<file path="src/rtl/complementer_pkg.sv">
// Shared encodings for the digit-serial add/sub/negate unit:
// operation codes carried on the op port and the control FSM states.
package complementer_pkg;

    typedef enum logic [1:0] {
        OP_ADD  = 2'b00,
        OP_SUB  = 2'b01,
        OP_NEG  = 2'b10,
        OP_ADDC = 2'b11
    } op_t;

    typedef enum logic [1:0] {
        IDLE = 2'b00,
        RUN  = 2'b01,
        DONE = 2'b10
    } state_t;

endpackage

</file>
<file path="src/rtl/digit_rca.sv">
// Combinational ripple of DIGIT full adders. c_msb is the carry into the
// top bit of the slice, which on the final digit is the carry into the
// word MSB and feeds the signed overflow flag.
module digit_rca #(
    parameter int DIGIT = 1
) (
    input  logic [DIGIT-1:0] x,
    input  logic [DIGIT-1:0] y,
    input  logic             cin,
    output logic [DIGIT-1:0] sum,
    output logic             cout,
    output logic             c_msb
);

    logic [DIGIT:0] c;

    // Ripple the carry through each bit of the slice.
    always_comb begin
        c    = '0;
        sum  = '0;
        c[0] = cin;
        for (int i = 0; i < DIGIT; i++) begin
            sum[i]   = x[i] ^ y[i] ^ c[i];
            c[i+1]   = (x[i] & y[i]) | (x[i] & c[i]) | (y[i] & c[i]);
        end
    end

    assign cout  = c[DIGIT];
    assign c_msb = c[DIGIT-1];

endmodule

</file>
<file path="src/rtl/serial_addsub_complementer.sv">
// Digit-serial two's-complement ADD / SUB / NEG / ADDC unit with a
// valid/ready handshake on both sides. DIGIT bits are summed per cycle, so a
// result takes WIDTH/DIGIT cycles. Optional build macro SERIAL_ADDSUB_SAT_EN
// clamps S to the signed extreme on overflow (Cout/Ovf stay raw).
module serial_addsub_complementer
    import complementer_pkg::*;
#(
    parameter int WIDTH = 8,
    parameter int DIGIT = 1
) (
    input  logic             clk,
    input  logic             rst_n,
    input  logic             in_valid,
    output logic             in_ready,
    input  logic [WIDTH-1:0] A,
    input  logic [WIDTH-1:0] B,
    input  logic [1:0]       op,
    output logic             out_valid,
    input  logic             out_ready,
    output logic [WIDTH-1:0] S,
    output logic             Cout,
    output logic             Ovf
);

    localparam int N  = WIDTH / DIGIT;
    localparam int CW = $clog2(N) + 1;

    generate
        if (WIDTH < 2 || (WIDTH % DIGIT) != 0) begin : g_bad_params
            $error("serial_addsub_complementer: WIDTH must be >= 2 and a multiple of DIGIT");
        end
    endgenerate

    state_t                state;
    logic [CW-1:0]         cnt;
    logic [WIDTH-1:0]      x_sh;
    logic [WIDTH-1:0]      y_sh;
    logic [WIDTH-1:0]      res;
    logic                  carry;

    logic [DIGIT-1:0]      dsum;
    logic                  dcout;
    logic                  dcmsb;
    logic [WIDTH-1:0]      res_next;
    logic [WIDTH-1:0]      s_final;
    logic                  ovf_now;
    logic                  last;

    digit_rca #(.DIGIT(DIGIT)) u_rca (
        .x     (x_sh[DIGIT-1:0]),
        .y     (y_sh[DIGIT-1:0]),
        .cin   (carry),
        .sum   (dsum),
        .cout  (dcout),
        .c_msb (dcmsb)
    );

    assign in_ready  = (state == IDLE);
    assign out_valid = (state == DONE);
    assign last      = (cnt == CW'(N - 1));
    assign ovf_now   = dcout ^ dcmsb;
    // New digit enters from the MSB side; oldest digits drift toward bit 0.
    assign res_next  = WIDTH'({dsum, res} >> DIGIT);

`ifdef SERIAL_ADDSUB_SAT_EN
    // Signed extreme in the direction of the operand sign (X MSB).
    function automatic logic [WIDTH-1:0] sat_clamp(input logic x_msb);
        logic signed [WIDTH-1:0] lim;
        lim = x_msb ? {1'b1, {(WIDTH-1){1'b0}}} : {1'b0, {(WIDTH-1){1'b1}}};
        return lim;
    endfunction

    // On the last digit the low slice of x_sh holds the top bits of X.
    assign s_final = ovf_now ? sat_clamp(x_sh[DIGIT-1]) : res_next;
`else
    assign s_final = res_next;
`endif

    // Control FSM, digit counter and registered result flags.
    always_ff @(posedge clk or negedge rst_n) begin
        if (!rst_n) begin
            state <= IDLE;
            cnt   <= '0;
            S     <= '0;
            Cout  <= 1'b0;
            Ovf   <= 1'b0;
        end else begin
            case (state)
                IDLE: begin
                    if (in_valid) begin
                        state <= RUN;
                        cnt   <= '0;
                    end
                end
                RUN: begin
                    cnt <= cnt + 1'b1;
                    if (last) begin
                        state <= DONE;
                        S     <= s_final;
                        Cout  <= dcout;
                        Ovf   <= ovf_now;
                    end
                end
                DONE: begin
                    if (out_ready) begin
                        state <= IDLE;
                    end
                end
                default: state <= IDLE;
            endcase
        end
    end

    // Operand mapping at accept, then digit-wise shifting while running.
    always_ff @(posedge clk) begin
        if (state == IDLE && in_valid) begin
            x_sh  <= (op == OP_NEG) ? '0 : A;
            case (op)
                OP_SUB:  y_sh <= ~B;
                OP_NEG:  y_sh <= ~A;
                default: y_sh <= B;
            endcase
            carry <= (op != OP_ADD);
        end else if (state == RUN) begin
            x_sh  <= x_sh >> DIGIT;
            y_sh  <= y_sh >> DIGIT;
            carry <= dcout;
            res   <= res_next;
        end
    end

endmodule

</file>
<file path="config.mk">
export PLATFORM = asap7
export DESIGN_NAME = serial_addsub_complementer
export DESIGN_NICKNAME = d
export VERILOG_FILES = /design/src/rtl/complementer_pkg.sv /design/src/rtl/digit_rca.sv /design/src/rtl/serial_addsub_complementer.sv
export SDC_FILE = /design/constraint.sdc
export NUM_CORES = 1
export LEC_CHECK = 0
export ABC_AREA = 1
export CORE_ASPECT_RATIO = 1.1
export CORE_MARGIN = 3
export CORE_UTILIZATION = 40
export CORNER = TC
export DETAILED_ROUTE_END_ITERATION = 10
export DONT_BUFFER_PORTS = 1
export MAX_ROUTING_LAYER = M5
export PLACE_DENSITY_LB_ADDON = 0.05
export SETUP_SLACK_MARGIN = 20.0
export SYNTH_ARGS = -nofsm -noshare
export SYNTH_HDL_FRONTEND = slang
export SYNTH_SLANG_ARGS = --single-unit
export TNS_END_PERCENT = 20
</file>
<file path="constraint.sdc">
# times in ps, capacitances in fF
create_clock -name clk -period 240 [get_ports clk]
set_clock_uncertainty 10 [all_clocks]
set_input_delay 36 -clock clk [delete_from_list [all_inputs] [get_ports clk]]
set_output_delay 36 -clock clk [all_outputs]
set_load 1 [all_outputs]
</file>
==> run metrics, run 1 <==
outcome=completed; CTS tree=built; Syn Std Cell Area=33.9 um2; R2R cell count=6; HP Class=primary input to async pin; PortBufs=0; most frequent cells in the layout=BUFx2 (42), OAI21x1 (39), INVx1 (38); post-synthesis sequential area ratio=0.386; Total GRT Usage=0.0477; vias in the first global route=2,186; Die X=14.8 um; Clock Latency Late Sink=between 50 and 60 ps; Sequential Area=approximately 13 um2; Worst Setup End Kind=output port; Vias/cell=5.76; Placed Cells=327; worst-margin pin slew=88.2 ps; Max Cap Viol=0; Reg2Reg Setup Slack=11 ps; vias=2,171; final hold violation count=0; Synth Register Bits=40; htree depth=2; first-pass GRT wire length=1090 um; Wirelength per Cell=1.82 um; total power draw=0.988 mW; largest net degree at the start of global routing=26; clock root buffer=BUFx2; RD Place Congestion=0.581; RSZ-0062 raised after global routing=yes; die height=15.7 um; critical path arrival=184 ps; nets@finish=approximately 330; Leak=29.8 nW; P per Cell Area=approximately 24,000 mW/mm2; clk slew on worst S/H paths=42 ps; die area=231 um2; fin util=0.503; CP Launch Type=register; CP Max Fanout=10; layout overhead on the synthesized area=19.3%; final worst path period need=230 ps; clock tree sinks=40; worst setup path category=register to output port; final WL=approximately 690 um; Place WS=2.09 ps; Avg Cell Area, Syn=0.138 um2; footprint of the multi-input gates=17.4 um2; Fin Setup TNS=0 ps; highest clock rate=4340 MHz; DRC=0; relative slew slack=0.724; Synth cell types=27; commonest non-fill, non-tap cell in the layout=BUFx2; maximum VDD drop=between 0.004 and 0.005 V; cell count after synthesis=246; Iter 0 DRT Violations=41; required time of the critical path=194 ps; fin crit share=0.959; fraction of layout cells with a size suffix above 1=0.272; YS warnings=1; FF-to-FF Start=state[1]$_DFFE_PN0P_; starting density of the core=0.422; First-pass DRT Iterations=3; ANT cells=0; CTS max path bufs=2; Slew Limit Fails=0; Detail Route Antenna Nets=0; min setup slack post-route=9.75 ps; FF-to-FF End=x_sh[6]$_DFFE_PP_; hpwl dp=between 400 and 500 um; Layout fillers=424; core area=80.3 um2; number of CTS-inserted buffers=5; row count=34; I/O Pins=34; Post-Layout Cell Count=between 300 and 400; total gr overflow=0; Final Setup Violations=0
cell usage after synthesis, drive strengths merged:
cell type  count  area (um2)
DFFHQN        24        7.00
AND3           1      0.0875
NAND3         24        3.85
OAI21         39        4.55
NAND2         25        2.30
XOR2           1       0.160
NOR2          11       0.962
BUF           13        1.69
FA             1       0.204
DFFASRHQN     16        6.07
AO21          16        1.40
AOI21          9        1.05
INV           43        2.00
OR3            2       0.175
AND2          10       0.875
XNOR2          1       0.160
OAI22          1       0.146
AOI22          8        1.17
TIEHI          1      0.0437
cell families (layout without fill, tap and decap cells):
family                     after synthesis  in the layout  share of synthesized area
xor gates and xnor gates                 2              2                    0.00947
DFF                                     40             40                      0.386
adders and majority gates                1              1                    0.00602
AOI/OAI and AO/OA                       73             73                      0.245
other                                    1             16                    0.00129
buffers and inverters                   56            104                      0.109
and+or+nand+nor                         73             73                      0.244
timing repair:
| item | in CTS | in global routing |
|---|---|---|
| endpoints found under the hold margin | 35 | 1 |
| gates cloned | 0 | 3 |
| setup buffers | 2 | 0 |
| resized for setup | 2 | 12 |
| pin swaps | 0 | 13 |
| setup endpoints to repair | 23 | 34 |
| hold buffers | 36 | 1 |
worst max-delay path by stage:
stage | slack (ps) | depth (start not counted) | startpoint | end
after floorplan | 14 | 6 | state[0]$_DFFE_PN0P_ | cnt[3]$_DFFE_PN0P_
after global placement | 4 | 5 | state[0]$_DFFE_PN0P_ | cnt[3]$_DFFE_PN0P_
after detailed placement | 2 | 5 | state[0]$_DFFE_PN0P_ | cnt[3]$_DFFE_PN0P_
after CTS | 6 | 6 | state[1]$_DFFE_PN0P_ | x_sh[6]$_DFFE_PP_
after global routing | -0.8 | 2 | state[1]$_DFFE_PN0P_ | in_ready
final | 10 | 2 | state[1]$_DFFE_PN0P_ | in_ready
worst max-delay path: stages (launching register included):
cell,delay [ps]
DFFASRHQNx1,69
BUFx3,32
AND2x2,27
state kept, by name (all words and copies together) (netlist names):
| name | cells |
|---|---|
| res | 7 |
| cnt | 4 |
| carry | 1 |
| Cout | 1 |
| state | 2 |
| S | 8 |
| x_sh | 8 |
| y_sh | 8 |
| Ovf | 1 |
per-stage QoR:
step	instance area (um2)	hold slack, ps
4_1_cts	39.7	2.81
6_report	40.4	1.90
5_1_grt	40.4	1.21
3_5_place_dp	36.1	5.60
3_3_place_gp	36.1	5.62
2_1_floorplan	34.6	4.84
report_power, final:
part           internal (mW)  switching [mW]  leakage [nW]
clock network         0.0266          0.0694         0.571
registers              0.338          0.0512          8.06
logic                  0.212           0.290          21.2
total                  0.577           0.411          29.8
per-layer routing:
layer	vias to the layer above	global-route usage	routed length (um)
M7	-	-	0
M6	0	-	0
M5	0	0.00926	18
M4	14	0.0263	85
M3	57	0.0729	334
M2	1206	0.0705	249
M1	894	-	-
area by class of cell:
class,count,area share
multi-input cells,149,0.429
flip-flops and latches,40,0.323
repair buffers,53,0.117
clock inverters,3,0.00541
inverters,43,0.0498
tie cells,16,0.0173
clock buffers,5,0.00902
well taps,68,0.0490
Note: power is estimated with default switching activity, not from simulation.
==> run 2: changes to the inputs <==
--- a/config.mk
+++ b/config.mk
@@ -5,7 +5,6 @@
 export SDC_FILE = /design/constraint.sdc
 export NUM_CORES = 1
 export LEC_CHECK = 0
-export ABC_AREA = 1
 export CORE_ASPECT_RATIO = 1.1
 export CORE_MARGIN = 3
 export CORE_UTILIZATION = 40
@@ -14,6 +13,7 @@
 export DONT_BUFFER_PORTS = 1
 export MAX_ROUTING_LAYER = M5
 export PLACE_DENSITY_LB_ADDON = 0.05
+export RECOVER_POWER = 50
 export SETUP_SLACK_MARGIN = 20.0
 export SYNTH_ARGS = -nofsm -noshare
 export SYNTH_HDL_FRONTEND = slang
==> run metrics, run 2 <==
clk slew on worst S/H paths=38 ps; Post-Layout Cell Count=348; Max Cap Viol=0; die height=15.3 um; htree depth=2; R2R cell count=5; Leak=30.5 nW; fraction of layout cells with a size suffix above 1=0.387; final WL=662 um; WL M4=86 um; cell taking the most area after synthesis=DFFHQNx1; Detail Route Antenna Nets=0; row count=33; HP Class=primary input to async pin; Place WS=about 1.8 ps; CTS tree=built; Slew Limit Fails=0; Async SR Flop Fraction=0.400; most frequent cell after synthesis=INVx1; Reg2Reg Setup Slack=7 ps; final hold violation count=0; relative slew slack=0.714; Wirelength per Cell=1.90 um; vias in the first global route=1,987; required time of the critical path=269 ps; ANT cells=0; post-synth top area share=0.223; total gr overflow=0; RSZ-0062 raised after global routing=yes; minimum hold slack=2.97 ps; P per Cell Area=about 27,000 mW/mm2; most frequent cells in the layout=BUFx2 (33), INVx1 (26), DFFHQNx1 (24); nets@finish=304; worst setup path category=register to register; largest net degree at the start of global routing=25; cell count after synthesis=224; critical path arrival=about 260 ps; Syn Std Cell Area=31.4 um2; DRT M2 WL=237 um; die area=around 220 um2; clock root buffer=BUFx2; final worst path period need=roughly 230 ps; Placed Cells=300; Iter 0 DRT Violations=40; Vias/cell=6.00; starting density of the core=0.421; Final Setup Violations=0; DRC=0; FF-to-FF End=S[7]$_DFFE_PN0P_; RD Place Congestion=~0.52; post-synthesis sequential area ratio=0.416; clock tree sinks=40; top cells by count, synth=INVx1 (27), DFFHQNx1 (24), NAND2x1 (19), OA21x2 (19), AND3x1 (18); PortBufs=0; Total GRT Usage=0.0476; YS warnings=1; top_reg_cell synth=DFFHQNx1; Synth cell types=32; total power draw=1.00 mW; Regs by FF count=S x8, x_sh x8, y_sh x8; FF-to-FF Start=state[0]$_DFFE_PN0P_; fin area=37.5 um2; Clock Latency Late Sink=between 50 and 60 ps; CP Max Fanout=8; I/O Pins=34; CP Launch Type=register; Area contributors post-synth=DFFHQNx1 (22%), DFFASRHQNx1 (19%), OA21x2 (6.2%); fin util=0.503; CTS max path bufs=2; worst-margin pin slew=91.4 ps; Worst Setup End Kind=register; Synth Register Bits=40; maximum VDD drop=0.00541 V; Layout fillers=399; outcome=completed; fin crit share=0.970; vias=2,087; Fin Setup TNS=0 ps; first-pass GRT wire length=1030 um; number of CTS-inserted buffers=5; layout overhead on the synthesized area=19.5%; Placed Area=32.9 um2; min setup slack post-route=7.22 ps; Die X=14.4 um; core area=about 75 um2; First-pass DRT Iterations=2; commonest non-fill, non-tap cell in the layout=BUFx2; M3 Wirelength=between 300 and 400 um; Avg Cell Area, Syn=approximately 0.14 um2; hpwl dp=461 um; highest clock rate=4300 MHz
-- run 2: cell count changes in the layout (fill, tap and decap cells not counted), moves of 8 or more --
cell	before	now
INVx1	38	26
AND3x1	0	18
AOI22x1	8	0
OAI21x1	39	10
OA21x2	0	19
NAND3x1	23	0
AND2x2	10	2
BUFx2	42	33
-- run 2: repair_timing --
| action | 4_1_cts | 5_1_grt |
|---|---|---|
| setup endpoints to repair | 27 | 31 |
| setup buffers | 7 | 2 |
| hold buffers | 22 | 6 |
| pin swaps | 2 | 17 |
| gates resized for setup | 16 | 6 |
| hold endpoints to repair | 35 | 6 |
| gates cloned | 3 | 0 |
-- run 2: cells by family (layout without fill, tap and decap cells) --
group / Yosys count / in the layout / synth area share
AOI/OAI and AO/OA: 72 / 72 / 0.251
xor gates and xnor gates: 9 / 9 / 0.0460
adders and majority gates: 1 / 1 / 0.00650
buffers and inverters: 43 / 85 / 0.103
DFF: 40 / 40 / 0.416
other: 1 / 16 / 0.00139
and+or+nand+nor: 58 / 59 / 0.176
-- run 2: worst max-delay path, stage by stage, from the launching register on --
cell	delay (ps)
DFFASRHQNx1	71
BUFx3	28
INVx5	13
AND5x2	50
BUFx6f	24
OA21x2	21
-- run 2: layout make-up --
type                       count  area [um2]  area share
multi-input combinational    141        15.3       0.409
sequential                    40        13.1       0.348
timing repair buffer          48        4.32       0.115
tap                           66        1.92      0.0513
inverter                      29        1.39      0.0369
clock buffer                   7       0.714      0.0191
tie                           16       0.700      0.0187
clock inverter                 1      0.0729     0.00194
-- run 2: worst max path at each step --
stage                                    start                    end  cells past startpoint
after floorplan           state[1]$_DFFE_PN0P_  y_sh[7]$_SDFFCE_PN0P_                      4
after global placement    state[0]$_DFFE_PN0P_        carry$_DFFE_PP_                      5
after detailed placement  state[0]$_DFFE_PN0P_        carry$_DFFE_PP_                      5
after CTS                 state[0]$_DFFE_PN0P_               in_ready                      3
after global routing      state[0]$_DFFE_PN0P_               in_ready                      3
final                     state[0]$_DFFE_PN0P_       S[7]$_DFFE_PN0P_                      5
-- run 2: metal layers --
layer,up-vias,GRT usage,part of all wire
M4,18,0.0277,0.13
M7,-,-,0
M1,847,-,-
M3,80,0.0723,0.48
M2,1142,0.0691,0.36
M5,0,0.00967,0.026
M6,0,-,0
-- run 2: power by group --
group	internal (mW)	switching, mW	total, mW
sequential	0.353	0.0638	0.417
clock	0.0508	0.0645	0.115
combinational	0.243	0.226	0.468
==> run 3: changes to the inputs <==
==> constraint.sdc (replaced) <==
# times in ps, capacitances in fF
create_clock -name clk -period 210 [get_ports clk]
set_clock_uncertainty 10 [all_clocks]
set_input_delay 31.5 -clock clk [delete_from_list [all_inputs] [get_ports clk]]
set_output_delay 31.5 -clock clk [all_outputs]
set_load 1 [all_outputs]
==> run metrics, run 3 (synthesized netlist as in run 2, its figures left out) <==
htree depth=2; Regs by FF count=S x8, x_sh x8, y_sh x8; commonest non-fill, non-tap cell in the layout=BUFx2; total gr overflow=0; required time of the critical path=169 ps; die height=15.3 um; core area=74.6 um2; vias in the first global route=2,085; WL M4=approximately 84 um; final WL=652 um; maximum VDD drop=0.00672 V; outcome=complete, but fails checks; final hold violation count=0; largest net degree at the start of global routing=19; Iter 0 DRT Violations=53; min setup slack post-route=-16.1 ps; Slew Limit Fails=0; Max Cap Viol=0; Worst Setup End Kind=output port; fin crit share=1.08; CP Max Fanout=3; worst setup path category=register to output port; hpwl dp=483 um; row count=33; Wirelength per Cell=1.83 um; relative slew slack=0.770; worst-margin pin slew=73.6 ps; Hold Crit Start=B[3]; nets@finish=312; ANT cells=0; failing checks=negative setup slack; HP Class=primary input to register; Final Setup Violations=30; R2R cell count=5; I/O Pins=34; critical path arrival=around 180 ps; FF-to-FF End=y_sh[7]$_SDFFCE_PN0P_; vias=about 2,100; CTS tree=built; P per Cell Area=between 30,000 and 40,000 mW/mm2; clock tree sinks=40; hold depth=4; Leak=31.3 nW; layout overhead on the synthesized area=21.4%; number of CTS-inserted buffers=5; Clock Latency Late Sink=approximately 53 ps; First-pass DRT Iterations=2; Detail Route Antenna Nets=0; Hold EP=y_sh[3]$_DFFE_PP_; PortBufs=0; most frequent cells in the layout=BUFx2 (35), INVx1 (24), DFFHQNx1 (24); DRC=0; clock root buffer=BUFx2; CTS max path bufs=2; clk slew on worst S/H paths=roughly 34 ps; M3 Wirelength=318 um; highest clock rate=4420 MHz; FF-to-FF Start=state[1]$_DFFE_PN0P_; first-pass GRT wire length=1050 um; CP Launch Type=register; Reg2Reg Setup Slack=-15 ps; fraction of layout cells with a size suffix above 1=0.410; RD Place Congestion=between 0.5 and 0.6; DRT M2 WL=234 um; total power draw=1.18 mW; minimum hold slack=1.92 ps; RSZ-0062 raised after global routing=yes; Die X=about 14 um; Total GRT Usage=0.0479; Vias/cell=roughly 6; starting density of the core=0.421; die area=221 um2; final worst path period need=about 230 ps
-- run 3: cell types whose count changed in the layout (fill, tap and decap cells not counted), sizes merged --
cell	change
BUF	+9
OA21	+1
INV	-1
AND3	-1
-- run 3: where the power goes --
part,internal (mW),total [mW],switching [mW],leakage (nW)
Combinational,0.314,0.585,0.271,22.3
Clock,0.0495,0.121,0.0711,0.716
Sequential,0.403,0.472,0.0683,8.29
Total,0.767,1.18,0.410,31.3
-- run 3: layout make-up --
type                       instances  area, um2
sequential                        40       13.1
timing repair buffer              56       5.13
multi-input combinational        141       15.2
inverter                          29       1.39
fill                             403       36.5
clock buffer                       8      0.685
tap                               66       1.92
tie                               16      0.700
-- run 3: worst max path at each step --
stage	startpoint	endpoint	slack, ps	cells after the start
4_1_cts	state[0]$_DFFE_PN0P_	in_ready	-18	3
3_3_place_gp	state[0]$_DFFE_PN0P_	x_sh[5]$_DFFE_PP_	-8	5
6_report	state[0]$_DFFE_PN0P_	in_ready	-16	3
5_1_grt	state[1]$_DFFE_PN0P_	in_ready	-27	3
2_1_floorplan	state[1]$_DFFE_PN0P_	y_sh[7]$_SDFFCE_PN0P_	-17	4
3_5_place_dp	state[0]$_DFFE_PN0P_	x_sh[6]$_DFFE_PP_	-10	5
-- run 3: per-stage QoR --
stage / instances / worst slack, ps / setup TNS [ps] / cell area (um2) / util
2_1_floorplan: 239 / -17.1 / -204 / 32.2 / -
3_3_place_gp: 313 / -7.54 / -54.2 / 34.3 / 0.460
3_5_place_dp: 313 / -9.85 / -76.2 / 34.3 / 0.460
4_1_cts: 351 / -17.7 / -147 / 37.7 / 0.505
5_1_grt: 356 / -27.1 / -425 / 38.1 / 0.511
6_report: 356 / -16.1 / -160 / 38.1 / 0.511
-- run 3: what timing repair did --
action / 4_1_cts / 5_1_grt
setup buffers: 5 / 0
endpoints found under the setup margin: 35 / 42
endpoints found under the hold margin: 36 / 10
pin swaps: 18 / 5
gates cloned: 1 / 1
resized for setup: 12 / 2
hold buffers: 24 / 4
-- run 3: layer usage --
metal  vias up  share of wire  track usage
M4          16           0.13       0.0274
M3          83           0.49       0.0751
M5           0          0.023      0.00821
M7           -              0            -
M6           0              0            -
M2        1130           0.36       0.0689
M1         863              -            -
-- run 3: critical path, cell delays in order (launching register included) --
cell and delay [ps]:
DFFASRHQNx1 67, BUFx3 27, AND2x4 22, BUFx6f 16
